==> src/rtl/tick_sequencer.sv <==
// tick_sequencer
//   Configurable periodic tick generator with finite or continuous bursts.
//   A config word (period, count) is accepted while not running. A start
//   request launches a burst that produces one tick every max(period,1)
//   cycles. A finite burst of N ticks ends with done on the Nth tick. A
//   continuous burst (count 0) runs until stop.
//
// Ports
//   clk         : clock, rising edge
//   rst         : asynchronous active-high reset
//   cfg_valid   : configuration word offered
//   cfg_ready   : configuration word can be accepted (not in RUN)
//   cfg_period  : tick period in clk cycles (0 treated as 1)
//   cfg_count   : ticks per burst, 0 = continuous
//   start       : level-sampled burst request
//   stop        : level-sampled abort request (wins over start)
//   tick        : one-cycle strobe, once per period
//   done        : one-cycle strobe coincident with the last tick of a burst
//   busy        : high while running
//   ticks_left  : ticks remaining in the current burst
module tick_sequencer #(
  parameter int DIV_WIDTH = 26,
  parameter int CNT_WIDTH = 16
) (
  input  logic                 clk,
  input  logic                 rst,
  input  logic                 cfg_valid,
  output logic                 cfg_ready,
  input  logic [DIV_WIDTH-1:0] cfg_period,
  input  logic [CNT_WIDTH-1:0] cfg_count,
  input  logic                 start,
  input  logic                 stop,
  output logic                 tick,
  output logic                 done,
  output logic                 busy,
  output logic [CNT_WIDTH-1:0] ticks_left
);

  typedef enum logic [1:0] {
    S_IDLE   = 2'd0,
    S_LOADED = 2'd1,
    S_RUN    = 2'd2
  } state_t;

  state_t               state_q;
  logic [DIV_WIDTH-1:0] period_q;
  logic [CNT_WIDTH-1:0] count_q;
  logic [DIV_WIDTH-1:0] div_q;
  logic [CNT_WIDTH-1:0] ticks_left_q;
  logic                 tick_q;
  logic                 done_q;
  logic                 busy_q;
  logic                 cfg_ready_q;

  logic                 cfg_fire;
  logic [DIV_WIDTH-1:0] div_last;
  logic                 div_at_end;
  logic                 last_tick;

  // cfg_ready_q is registered from the next state, so it equals (state != RUN).
  assign cfg_fire = cfg_valid && cfg_ready_q;

  // A zero period behaves as period 1: the divider then sits at 0 and every
  // RUN cycle ends a period.
  always_comb begin
    div_last = '0;
    if (period_q != '0) div_last = period_q - DIV_WIDTH'(1);
  end

  assign div_at_end = (div_q == div_last);
  assign last_tick  = (count_q != '0) && (ticks_left_q == CNT_WIDTH'(1));

  always_ff @(posedge clk or posedge rst) begin
    if (rst) begin
      state_q      <= S_IDLE;
      period_q     <= '0;
      count_q      <= '0;
      div_q        <= '0;
      ticks_left_q <= '0;
      tick_q       <= 1'b0;
      done_q       <= 1'b0;
      busy_q       <= 1'b0;
      cfg_ready_q  <= 1'b1;
    end else begin
      // NOTE: non-blocking assignments throughout so every branch reads the
      // pre-edge register values, regardless of statement order.
      // NOTE: strobes default low here, so each branch only raises them.
      tick_q <= 1'b0;
      done_q <= 1'b0;

      unique case (state_q)
        S_IDLE: begin
          // start is ignored until a config has been taken.
          if (cfg_fire) begin
            period_q     <= cfg_period;
            count_q      <= cfg_count;
            ticks_left_q <= cfg_count;
            state_q      <= S_LOADED;
          end
        end

        S_LOADED: begin
          if (cfg_fire) begin
            period_q     <= cfg_period;
            count_q      <= cfg_count;
            ticks_left_q <= cfg_count;
          end
          if (start && !stop) begin
            state_q     <= S_RUN;
            div_q       <= '0;
            busy_q      <= 1'b1;
            cfg_ready_q <= 1'b0;
          end
        end

        S_RUN: begin
          if (stop) begin
            // Abort: any tick due this edge is dropped and no done is given.
            state_q      <= S_LOADED;
            div_q        <= '0;
            ticks_left_q <= count_q;
            busy_q       <= 1'b0;
            cfg_ready_q  <= 1'b1;
          end else if (div_at_end) begin
            tick_q <= 1'b1;
            div_q  <= '0;
            if (last_tick) begin
              done_q       <= 1'b1;
              state_q      <= S_LOADED;
              ticks_left_q <= count_q;
              busy_q       <= 1'b0;
              cfg_ready_q  <= 1'b1;
            end else if (count_q != '0) begin
              ticks_left_q <= ticks_left_q - CNT_WIDTH'(1);
            end
          end else begin
            div_q <= div_q + DIV_WIDTH'(1);
          end
        end

        default: begin
          state_q     <= S_IDLE;
          busy_q      <= 1'b0;
          cfg_ready_q <= 1'b1;
        end
      endcase
    end
  end

  assign tick       = tick_q;
  assign done       = done_q;
  assign busy       = busy_q;
  assign cfg_ready  = cfg_ready_q;
  assign ticks_left = ticks_left_q;

endmodule
==> config.mk <==
export PLATFORM = ihp-sg13g2
export DESIGN_NAME = tick_sequencer
export DESIGN_NICKNAME = d
export VERILOG_FILES = /design/src/rtl/tick_sequencer.sv
export SDC_FILE = /design/constraint.sdc
export NUM_CORES = 1
export LEC_CHECK = 0
export BUFFER_PORTS_ARGS = -buffer_cell sg13g2_buf_4
export CAP_MARGIN = 20
export CELL_PAD_IN_SITES_DETAIL_PLACEMENT = 1
export CELL_PAD_IN_SITES_GLOBAL_PLACEMENT = 2
export CORE_ASPECT_RATIO = 0.6
export CORE_MARGIN = 24
export CORE_UTILIZATION = 40
export CTS_BUF_LIST = sg13g2_buf_16
export DETAILED_ROUTE_END_ITERATION = 16
export PLACE_DENSITY_LB_ADDON = 0.2
export SETUP_SLACK_MARGIN = 0.02
export SLEW_MARGIN = 20
export SYNTH_ARGS = -nofsm -noshare
export SYNTH_HDL_FRONTEND = slang
export SYNTH_SLANG_ARGS = --single-unit
==> constraint.sdc <==
create_clock -name clk -period 2.75 [get_ports clk]
set_clock_uncertainty 0.05 [all_clocks]
set_input_delay 0.1375 -clock clk [delete_from_list [all_inputs] [get_ports clk]]
set_output_delay 0.1375 -clock clk [all_outputs]
set_load 0.02 [all_outputs]
Word level (Yosys, flattened, before mapping)

Cells that the tools add are included.
Widths: inputs -> output; s select.

Register bits: 90
Input port bits: 47

Add/sub/neg operators: 3
Equal/unequal tests: 10
Multiplexer cells: 34
Bitwise operators: 1
Reduce and logical (&&, ||, !) cells: 15

Operator list:

| cell                  | number |
|---|---|
| $mux 26               | 4 |
| $mux 16               | 5 |
| $pmux 26 s2           | 1 |
| $pmux 16 s2           | 1 |
| $add 26x1->26 const B | 1 |
| $eq 26x26->1          | 1 |
| $reduce_bool 26->1    | 1 |
| $sub 26x1->26 const B | 1 |
| $eq 16x1->1 const B   | 1 |
| $reduce_bool 16->1    | 1 |
| $sub 16x1->16 const B | 1 |
| $mux 1                | 15 |
| $reduce_and 4->1      | 3 |
| $mux 2                | 5 |
| $ne 3x3->1 const B    | 2 |
| $pmux 1 s3            | 2 |
| $pmux 2 s3            | 1 |
| $ne 2x2->1 const B    | 2 |
| $ne 4x4->1 const B    | 1 |
| $reduce_and 2->1      | 2 |
| $reduce_bool 2->1     | 2 |
| $logic_and 1x1->1     | 3 |
| $eq 2x1->1 const B    | 1 |
| $eq 2x2->1 const B    | 1 |
| other kinds (5)       | 5 |

Longest topological paths before layout

Gate-level depths: netlist of the first run.

Depth in word-level cells: 6
Depth in mapped cells: 15

Worst setup path before layout of the first run

OpenSTA, ideal clock, no wires.

Kind: register to register
From: reg period_q[3]
To: reg ticks_left_q[6] (netlist: ticks_left[6])
Library setup time: 0.120 ns
Arrival: 2.047 ns
Path slack: 0.533 ns
Stages on the path, launching flop included: 14
Buffers on the path: 3
Period minus slack after synthesis: 2.217 ns
Path through: dfrbpq_1 > buf_8 > or4_1 > nor4_2 > nand2_2 > nor4_1 > mux2_1 > nor3_1 > nand3_1 > nor4_2 > o21ai_1 > buf_4 > buf_8 > mux2_1

Word-level cells in the longest chain between the ends: 5
Elaborated cells on any way between the ends: 6

RTL lines:

| element                                             | line | source |
|---|---|---|
| start, declared                                     | 46   | `logic [DIV_WIDTH-1:0] period_q;` |
| start signal, assigned                              | 95   | `period_q <= cfg_period;` |
| start signal, assigned                              | 104  | `period_q <= cfg_period;` |
| $sub 26x1->26 or $reduce_bool 26->1 (tied branches) | 67   | `if (period_q != '0) div_last = period_q - DIV_WIDTH'(1);` |
| $mux 26 (*)                                         | 67   |  |
| $eq 26x26->1 (*)                                    | 70   | `assign div_at_end = (div_q == div_last);` |
| $ne 3x3->1 (no line) (*)                            | -    |  |
| $reduce_and 4->1 (no line) (*)                      | -    |  |
| end signal, assigned                                | 97   | `ticks_left_q <= cfg_count;` |
| end signal, assigned                                | 106  | `ticks_left_q <= cfg_count;` |
| end signal, assigned                                | 121  | `ticks_left_q <= count_q;` |
| end, declared                                       | 49   | `logic [CNT_WIDTH-1:0] ticks_left_q;` |

Every way passes the cells marked *; elsewhere a longest branch is shown, timed or not.
A chain may end at the register's enable or synchronous reset.

Final worst setup path of the first run

From: reg state_q[0]
To: reg div_q[25]

Word-level cells in the longest chain between the ends: 3
Elaborated cells on any way between the ends: 6

RTL lines:

| element                                                   | line | source |
|---|---|---|
| start, declared                                           | 45   | `state_t state_q;` |
| start signal, assigned                                    | 75   | `state_q <= S_IDLE;` |
| start signal, assigned                                    | 98   | `state_q <= S_LOADED;` |
| start signal, assigned                                    | 109  | `state_q <= S_RUN;` |
| $eq 2x1->1 or $eq 2x2->1 (tied branches)                  | 91   | `unique case (state_q)` |
| $ne 2x2->1 (no line) or $reduce_bool 2->1 (tied branches) | -    |  |
| $reduce_and 2->1 (no line)                                | -    |  |
| end signal, assigned                                      | 137  | `div_q <= div_q + DIV_WIDTH'(1);` |
| end, declared                                             | 48   | `logic [DIV_WIDTH-1:0] div_q;` |

Several ways; a longest one is shown, not always the timed one.

==> impl_metrics.ini, run 1 <==
[status]
outcome = finished, violations left
violations = max-fanout violations

[critical_path]
arrival_ns = 2.56
r2r-start = state_q[0]$_DFFE_PP0P_
rr_worst_depth = 10
cp_data_required_time_ns = 2.80
endpoint_kind = flip-flop
crit_path_start_kind = flip-flop
r2r-end = div_q[25]$_DFFE_PP0P_
critPathKind = reg2reg
critPathMaxFanout = 8
ff2ff_setup_slack_ns = 0.24

[floorplan]
n_tap_cell = 0
num_rows = 32
die_w_um = 255
pin_count = 67
die_h_um = 172
core-area_um2 = 25000
die-area_um2 = 44000
start_util = 0.412

[yosys]
yosysWarnings = 1
postSynthNetCount = 675
synth_area_um2 = 10300
syn-instance-count = 628
avgSynthCellArea_um2 = 16.4
synth_cell_type_count = 32
yosysSeqAreaShare = 0.428
ys_ff_latch = 90

[sta]
tns_ns = 0
fin_crit_sh = 0.913
finalHoldWorstSlack_ns = 0.0315
setup_viol = 0
slew_viol_final = 0
tightest_slew_ns = 0.439
slew_headroom = 0.825
fin_crit_ns = 2.51
finalHoldViolCount = 0
fanout_violations = 1
rsz0062_at_grt = no
fmax_ghz = 0.398

[clocking]
cts_tree = done
cts_sinks = 90
htree_num_levels = 4
cts-resized-gates = 0
clk_pin_slew_worst_paths_ns = 0.02
clock_path_buffers = 2
clk_latency_ns = 0.22
cts_buffers = 17
cts-root-buf = buf_16

[power_and_ir_drop]
p_leak_nw = 821
p_total_mw = 5.79
ir_worst_vdd_mv = 4.87
power_density_nw_per_um2 = 481

[layout]
area_delta_synth_final_pct = 16.7
nets = 768
postLayoutCoreUtil = 0.480
finalInstanceArea_um2 = 12000
drive_gt1_frac = 0.134
diodes = 0

[place]
hpwl_mm = 19.1
port_buffers = 66
placed_area_um2 = 11200
place.gp.congestion = 0.478

[drt]
drt_pass1_iterations = 4
drt_iter0_drc = 222
vias = 4750
avgViaCountPerCell = 6.55
drc = 0
finalWirelength_mm = 23.6
wl_per_cell_um = 32.5
ant_nets = 0

[global_route]
antenna_found_initial = 0
first_global_vias = 5303
grt_use_total = 0.0733
grt_pass1_wl_mm = 37.0
grt_max_degree = 17
grt_overflow = 0

[worst_hold_path]
min_from = cfg_period[9]
min_path_cells = 3
hold_class = in2reg
holdPathEnd = period_q[9]$_DFFE_PP0P_

[flow_run]
maxCapViolCount = 0
==> final cells by class <==
cell class	instances	area, um2
clock buffer	17	771
clock inverter	6	32.7
fill	1686	13000
inverter	27	147
multi-input combinational	450	5190
sequential	90	4410
timing repair buffer	135	1470
==> layer usage <==
metal,share of wire,routed length [um],GRT usage,vias to the layer above
Metal4,0.0053,126,0.000510,2
Metal5,0.0012,29,0.000392,-
Metal2,0.48,11300,0.159,2235
Metal1,-,-,-,2469
Metal3,0.52,12200,0.135,44
==> sequential cells by signal (all words and copies together) (netlist names) <==
register    cells
cfg_ready       1
div_q          26
state_q         2
busy            1
period_q       26
count_q        16
ticks_left     16
done            1
tick            1
==> how the worst max path moves through the flow <==
stage | start | end | slack (ns) | depth (start not counted)
after floorplan | period_q[3]$_DFFE_PP0P_ | ticks_left[6]$_DFFE_PP0P_ | 0.53 | 13
after global placement | period_q[3]$_DFFE_PP0P_ | ticks_left[2]$_DFFE_PP0P_ | 0.29 | 11
after detailed placement | period_q[3]$_DFFE_PP0P_ | ticks_left[2]$_DFFE_PP0P_ | 0.18 | 11
after CTS | period_q[3]$_DFFE_PP0P_ | ticks_left[1]$_DFFE_PP0P_ | 0.16 | 11
after global routing | period_q[6]$_DFFE_PP0P_ | ticks_left[15]$_DFFE_PP0P_ | 0.02 | 13
final | state_q[0]$_DFFE_PP0P_ | div_q[25]$_DFFE_PP0P_ | 0.24 | 10
==> stage by stage <==
step | setup WS, ns | instances
2_1_floorplan | 0.533 | 628
4_1_cts | 0.157 | 723
5_1_grt | 0.0207 | 725
3_5_place_dp | 0.185 | 700
3_3_place_gp | 0.289 | 700
6_report | 0.240 | 725
==> report_power, final <==
part | internal [mW] | total, mW | switching, mW
registers | 2.42 | 2.80 | 0.378
logic | 0.856 | 1.66 | 0.806
clock network | 0.898 | 1.33 | 0.428
total | 4.17 | 5.79 | 1.61
==> cell usage in the layout, fill, tap and decap left out, types with 20 or more instances in the layout <==
master    count
a22oi_1      23
o21ai_1      37
nor3_1       20
buf_1        64
nand2_1      28
xnor2_1      28
a21oi_1      36
and3_1       21
xor2_1       20
dfrbpq_1     90
buf_4        67
nor2_1       46
mux2_1       59
inv_1        33
==> worst max-delay path, cell delays in order, from the launching register on <==
cell and delay (ns):
dfrbpq_1 0.27, nand3b_1 0.17, o21ai_1 0.18, nand4_1 0.27, nor4_2 0.26, and4_1 0.27
and4_1 0.25, and4_1 0.26, and3_1 0.17, xor2_1 0.12, and3_1 0.13
==> what timing repair did <==
item                                    4_1_cts  5_1_grt
setup buffers                                 0        2
endpoints found under the setup margin        0        7
hold buffers                                  0        0
==> Yosys cell counts <==
library cell / n / area share
nand2b_1: 11 / 0.0097
dfrbpq_1: 90 / 0.43
nand3_1: 19 / 0.017
a221oi_1: 7 / 0.0099
nand2_2: 1 / 0.0011
a21oi_1: 36 / 0.032
and3_1: 21 / 0.026
buf_2: 11 / 0.0097
and4_1: 12 / 0.017
a21o_1: 8 / 0.0099
buf_4: 8 / 0.011
o21ai_1: 37 / 0.033
nor4_2: 6 / 0.013
nor3_2: 2 / 0.0032
buf_1: 40 / 0.028
nand4_1: 12 / 0.013
a22oi_1: 23 / 0.024
or3_1: 1 / 0.0012
nor2_1: 46 / 0.032
nor3_1: 20 / 0.018
nand2_1: 28 / 0.020
inv_1: 27 / 0.014
xnor2_1: 28 / 0.039
or2_1: 7 / 0.0062
buf_8: 2 / 0.0046
and2_1: 7 / 0.0062
nand3b_1: 5 / 0.0062
mux2_1: 59 / 0.10
nor4_1: 17 / 0.018
or4_1: 5 / 0.0070
xor2_1: 20 / 0.028
nor2b_1: 12 / 0.011
==> cells by family (layout without fill, tap and decap cells) <==
kind of cell | Yosys count | count (layout) | share of synthesized area
multiplexers | 59 | 59 | 0.104
flip-flops | 90 | 90 | 0.428
XOR/XNOR | 48 | 48 | 0.0677
buffers and inverters | 88 | 185 | 0.0680
AND/OR/NAND/NOR | 232 | 232 | 0.224
AO/OA/AOI/OAI | 111 | 111 | 0.108
Power figures use the tool's default switching activity.
==> run 2, diff against run 1 <==
--- a/config.mk
+++ b/config.mk
@@ -10,5 +10,4 @@
 export CELL_PAD_IN_SITES_DETAIL_PLACEMENT = 1
 export CELL_PAD_IN_SITES_GLOBAL_PLACEMENT = 2
-export CORE_ASPECT_RATIO = 0.6
 export CORE_MARGIN = 24
 export CORE_UTILIZATION = 40
--- a/constraint.sdc
+++ b/constraint.sdc
@@ -3,3 +3,3 @@
 set_input_delay 0.1375 -clock clk [delete_from_list [all_inputs] [get_ports clk]]
 set_output_delay 0.1375 -clock clk [all_outputs]
-set_load 0.02 [all_outputs]
+set_load 0.1 [all_outputs]
==> run 2 against run 1 <==
- the flow still finishes with violations (max-fanout violations)
- critical path depth unchanged
- via count increased by 2.4%
- count of clock-buffer cells in the layout unchanged
- first-iteration DRC count unchanged
- largest power group unchanged
- highest routed layer is now Metal4
==> impl_metrics.ini, run 2 (synthesized netlist as in run 1, its figures left out) <==
[status]
outcome = finished, violations left
violations = max-fanout violations

[drt]
avgViaCountPerCell = 6.71
drt_pass1_iterations = 4
wl_per_cell_um = 31.1
vias = 4866
drt_iter0_drc = 222
drc = 0
finalWirelength_mm = 22.6
ant_nets = 0

[clocking]
clk_latency_ns = 0.22
cts-root-buf = buf_16
clk_pin_slew_worst_paths_ns = 0.02
cts_sinks = 90
cts_tree = done
htree_num_levels = 4
clock_path_buffers = 2
cts_buffers = 17

[global_route]
grt_overflow = 0
grt_use_total = 0.0715
first_global_vias = 5111
use_metal2 = 0.188
grt_pass1_wl_mm = 35.4
grt_max_degree = 17
antenna_found_initial = 0
top_usage_layer = Metal2
gr-usage-metal4 = 0
use_metal3 = 0.107

[floorplan]
die_w_um = 208
core-area_um2 = 24800
n_tap_cell = 0
die_h_um = 208
pin_count = 67
die-area_um2 = 43500
num_rows = 41
start_util = 0.414

[worst_hold_path]
min_from = cfg_period[25]
holdPathEnd = period_q[25]$_DFFE_PP0P_
min_path_cells = 3
hold_class = in2reg

[place]
place.gp.congestion = 0.487
port_buffers = 66
hpwl_mm = 18.1
dp_slack_ns = 0.151

[sta]
slew_viol_final = 0
slew_headroom = 0.789
fanout_violations = 1
tightest_slew_ns = 0.528
rsz0062_at_grt = no
fin_crit_sh = 0.915
fin_ws_ns = 0.233
fmax_ghz = 0.397
setup_viol = 0
tns_ns = 0
finalHoldViolCount = 0
fin_crit_ns = 2.52

[layout]
postLayoutCoreUtil = 0.484
drive_gt1_frac = 0.134
area_delta_synth_final_pct = 16.9
reg_top3 = div_q: 26 flops, period_q: 26 flops
diodes = 0
num-fill-cells = 1672
final_common_cell = dfrbpq_1
multiInputGateArea_um2 = 5210
nets = 768
mostFrequentLayoutCells = dfrbpq_1 (90), buf_1 (67), buf_4 (66)
layout.area.seq_um2 = 4410

[power_and_ir_drop]
clkPwrFrac = 0.215
p_sw_frac = 0.319
p_comb_frac = 0.336
p_int_mw = 4.19
p_leak_nw = 808
power.switching_mw = 1.96
ir_worst_vdd_mv = 14.3
p_seq_frac = 0.449
power_density_nw_per_um2 = 511
p_total_mw = 6.15

[critical_path]
rr_worst_depth = 10
cp_data_required_time_ns = 2.80
ff2ff_setup_slack_ns = 0.23
crit_path_start_kind = flip-flop
startpoint = state_q[0]$_DFFE_PP0P_
r2r-end = div_q[25]$_DFFE_PP0P_
endpoint_kind = flip-flop
r2r-start = state_q[0]$_DFFE_PP0P_
critPathMaxFanout = 8
arrival_ns = 2.57
critPathKind = reg2reg

[flow_run]
maxCapViolCount = 0
==> run 2: per-stage QoR <==
step	cell area [um2]	cells	hold WS, ns
after floorplan	10300	628	0.183
after global placement	11200	695	0.256
after detailed placement	11200	695	0.257
after CTS	12000	718	0.0162
after global routing	12000	725	0.0204
final	12000	725	0.0349
==> run 2: worst max path at each step <==
stage / end / slack (ns) / depth (start not counted)
2_1_floorplan: ticks_left[6]$_DFFE_PP0P_ / 0.53 / 13
3_3_place_gp: ticks_left[12]$_DFFE_PP0P_ / 0.20 / 12
3_5_place_dp: ticks_left[12]$_DFFE_PP0P_ / 0.15 / 12
4_1_cts: div_q[12]$_DFFE_PP0P_ / 0.13 / 12
5_1_grt: div_q[25]$_DFFE_PP0P_ / 0.03 / 10
6_report: div_q[25]$_DFFE_PP0P_ / 0.23 / 10
==> run 2: what timing repair did <==
item | CTS | global route
setup buffers | 0 | 7
endpoints found under the setup margin | 0 | 42
resized for setup | 0 | 3
hold buffers | 0 | 0
hold endpoints to repair | 0 | 0
==> run 2: critical path, cell delays in order (launching register included) <==
cell and delay, ns:
dfrbpq_1 0.25, nand3b_1 0.23, o21ai_1 0.24, nand4_1 0.22, nor4_2 0.28, and4_1 0.27, and4_1 0.24, and4_1 0.22
and3_1 0.17, xor2_1 0.11, and3_1 0.13
==> run 2: layout make-up <==
class,instances,share of cell area
multi-input combinational,450,0.433
sequential,90,0.366
timing repair buffer,135,0.121
clock buffer,17,0.0641
inverter,27,0.0122
clock inverter,6,0.00271
==> run 2: power groups by stage <==
stage / Sequential (mW) / Clock (mW) / Combinational [mW]
after floorplan: 3.02 / 0 / 1.31
after CTS: 2.77 / 1.34 / 2.07
final: 2.77 / 1.32 / 2.07
after detailed placement: 2.78 / 0 / 2.06
after global placement: 2.77 / 0 / 2.02
after global routing: 2.82 / 1.39 / 2.23
==> run 2: metal layers <==
metal / vias to the layer above / wire length (um) / part of all wire
Metal1: 2481 / - / -
Metal2: 2303 / 12700 / 0.56
Metal3: 82 / 9410 / 0.42
Metal4: 0 / 412 / 0.018
Metal5: - / 0 / 0
==> run 3, diff against run 2 <==
Settings changed: CORE_ASPECT_RATIO set to 0.5.
==> run 3 against run 2 <==
- routed wire length is 0.69% higher
- global-route usage is 0.23 points lower
- cell count stayed put
- combinational power is 3% lower
- first-iteration DRC count is 11% lower
- the flow still finishes with violations (max-fanout violations)
- largest power group unchanged
- power hardly changed
- die area is 2.2% higher
==> impl_metrics.ini, run 3 (synthesized netlist as in run 1, its figures left out) <==
[status]
outcome = finished, violations left
violations = max-fanout violations

[drt]
avgViaCountPerCell = 6.55
vias = 4747
finalWirelength_mm = 22.7
metal2_length_mm = 12.3
wl_metal4_um = 291
top_layer_used = Metal5
drc = 0
wl_per_cell_um = 31.3
drt_pass1_iterations = 5
ant_nets = 0
metal3_length_mm = 10.1
drt_iter0_drc = 197

[sta]
rsz0062_at_grt = no
fin_crit_ns = 2.49
slew_headroom = 0.863
finalHoldViolCount = 0
fin_crit_sh = 0.906
slew_viol_final = 0
setup_viol = 0
fanout_violations = 1
tightest_slew_ns = 0.343
tns_ns = 0
fmax_ghz = 0.402

[place]
port_buffers = 66
place.gp.congestion = 0.471
hpwl_mm = 18.0

[layout]
final_common_cell = dfrbpq_1
nets = 768
drive_gt1_frac = 0.141
mostFrequentLayoutCells = dfrbpq_1 (90), buf_4 (69), buf_1 (61)
num-fill-cells = 1659
diodes = 0
area_delta_synth_final_pct = 17.0
postLayoutCoreUtil = 0.485
reg_top3 = div_q: 26 flops, period_q: 26 flops

[clocking]
cts-root-buf = buf_16
ctsHoldBuffers = 0
clock_path_buffers = 2
htree_num_levels = 4
clk_latency_ns = 0.22
cts_sinks = 90
cts_buffers = 17
clk_pin_slew_worst_paths_ns = 0.03
cts_tree = done

[power_and_ir_drop]
clkPwrFrac = 0.217
power_density_nw_per_um2 = 510
ir_worst_vdd_mv = 4.54
power.switching_mw = 1.97
p_leak_nw = 810
p_int_mw = 4.18
p_comb_frac = 0.326
p_sw_frac = 0.320
p_seq_frac = 0.457

[global_route]
grt_max_degree = 17
antenna_found_initial = 0
first_global_vias = 5151
grt_use_total = 0.0692
grt_pass1_wl_mm = 36.2
grt_overflow = 0

[critical_path]
ff2ff_setup_slack_ns = 0.26
cp_data_required_time_ns = 2.80
arrival_ns = 2.54
endpoint_kind = flip-flop
critPathMaxFanout = 8
critPathKind = reg2reg
crit_path_start_kind = flip-flop

[worst_hold_path]
hold_class = in2reg

[floorplan]
pin_count = 67
die_w_um = 275
start_util = 0.415
num_rows = 29
core-area_um2 = 24800
die-area_um2 = 44400
n_tap_cell = 0
die_h_um = 161

[flow_run]
maxCapViolCount = 0
==> run 3: per-stage QoR <==
| stage | setup WS (ns) | area [um2] | instances | total power, mW | hold WS [ns] |
|---|---|---|---|---|---|
| after global placement | 0.164 | 11200 | 694 | 4.80 | 0.246 |
| after CTS | 0.0958 | 12000 | 717 | 6.18 | 0.000405 |
| after floorplan | 0.528 | 10300 | 628 | 4.33 | 0.183 |
| after global routing | 0.0355 | 12100 | 725 | 6.47 | 0.000293 |
| final | 0.260 | 12100 | 725 | 6.15 | 0.0310 |
| after detailed placement | 0.113 | 11200 | 694 | 4.83 | 0.250 |
==> run 3: what timing repair did <==
item                                    CTS  global route
setup buffers                             0             8
resized for setup                         0             5
endpoints found under the setup margin    0            37
==> run 3: layout make-up <==
| type | instances | area (um2) | share of cell area |
|---|---|---|---|
| Inverter | 27 | 147 | 0.0122 |
| Clock inverter | 6 | 32.7 | 0.00271 |
| Timing Repair Buffer | 135 | 1490 | 0.124 |
| Sequential cell | 90 | 4410 | 0.366 |
| Multi-Input combinational cell | 450 | 5200 | 0.432 |
| Clock buffer | 17 | 771 | 0.0640 |
==> run 3: path summary, 6_finish.rpt <==
check / to / depth (start not counted) / from
worst max-delay path: div_q[12]$_DFFE_PP0P_ / 11 / period_q[10]$_DFFE_PP0P_
min in group asynchronous: count_q[12]$_DFFE_PP0P_ / 2 / rst
worst max register to register: div_q[12]$_DFFE_PP0P_ / 11 / period_q[10]$_DFFE_PP0P_
worst min-delay path: period_q[8]$_DFFE_PP0P_ / 3 / cfg_period[8]
max in group asynchronous: ticks_left[0]$_DFFE_PP0P_ / 5 / rst
worst min register to register: div_q[0]$_DFFE_PP0P_ / 2 / div_q[0]$_DFFE_PP0P_
==> run 3: layer usage <==
metal,track usage,vias up
Metal4,0,4
Metal3,0.111,59
Metal1,-,2472
Metal2,0.173,2212
Metal5,0,-
==> run 3: worst max-delay path: stages, from the launching register on <==
cell	delay (ns)
dfrbpq_1	0.21
nor4_1	0.30
nand2b_1	0.29
nor3_2	0.22
mux2_1	0.21
a221oi_1	0.15
o21ai_1	0.12
nand3_1	0.07
nor4_2	0.06
o21ai_1	0.30
buf_4	0.23
and4_1	0.16
==> run 3: power groups by stage <==
stage / Combinational (mW) / Sequential, mW / Clock [mW]
floorplan: 1.31 / 3.02 / 0
global placement: 1.98 / 2.82 / 0
detailed placement: 2.00 / 2.82 / 0
CTS: 2.01 / 2.81 / 1.36
global route: 2.18 / 2.88 / 1.41
finish: 2.01 / 2.81 / 1.33
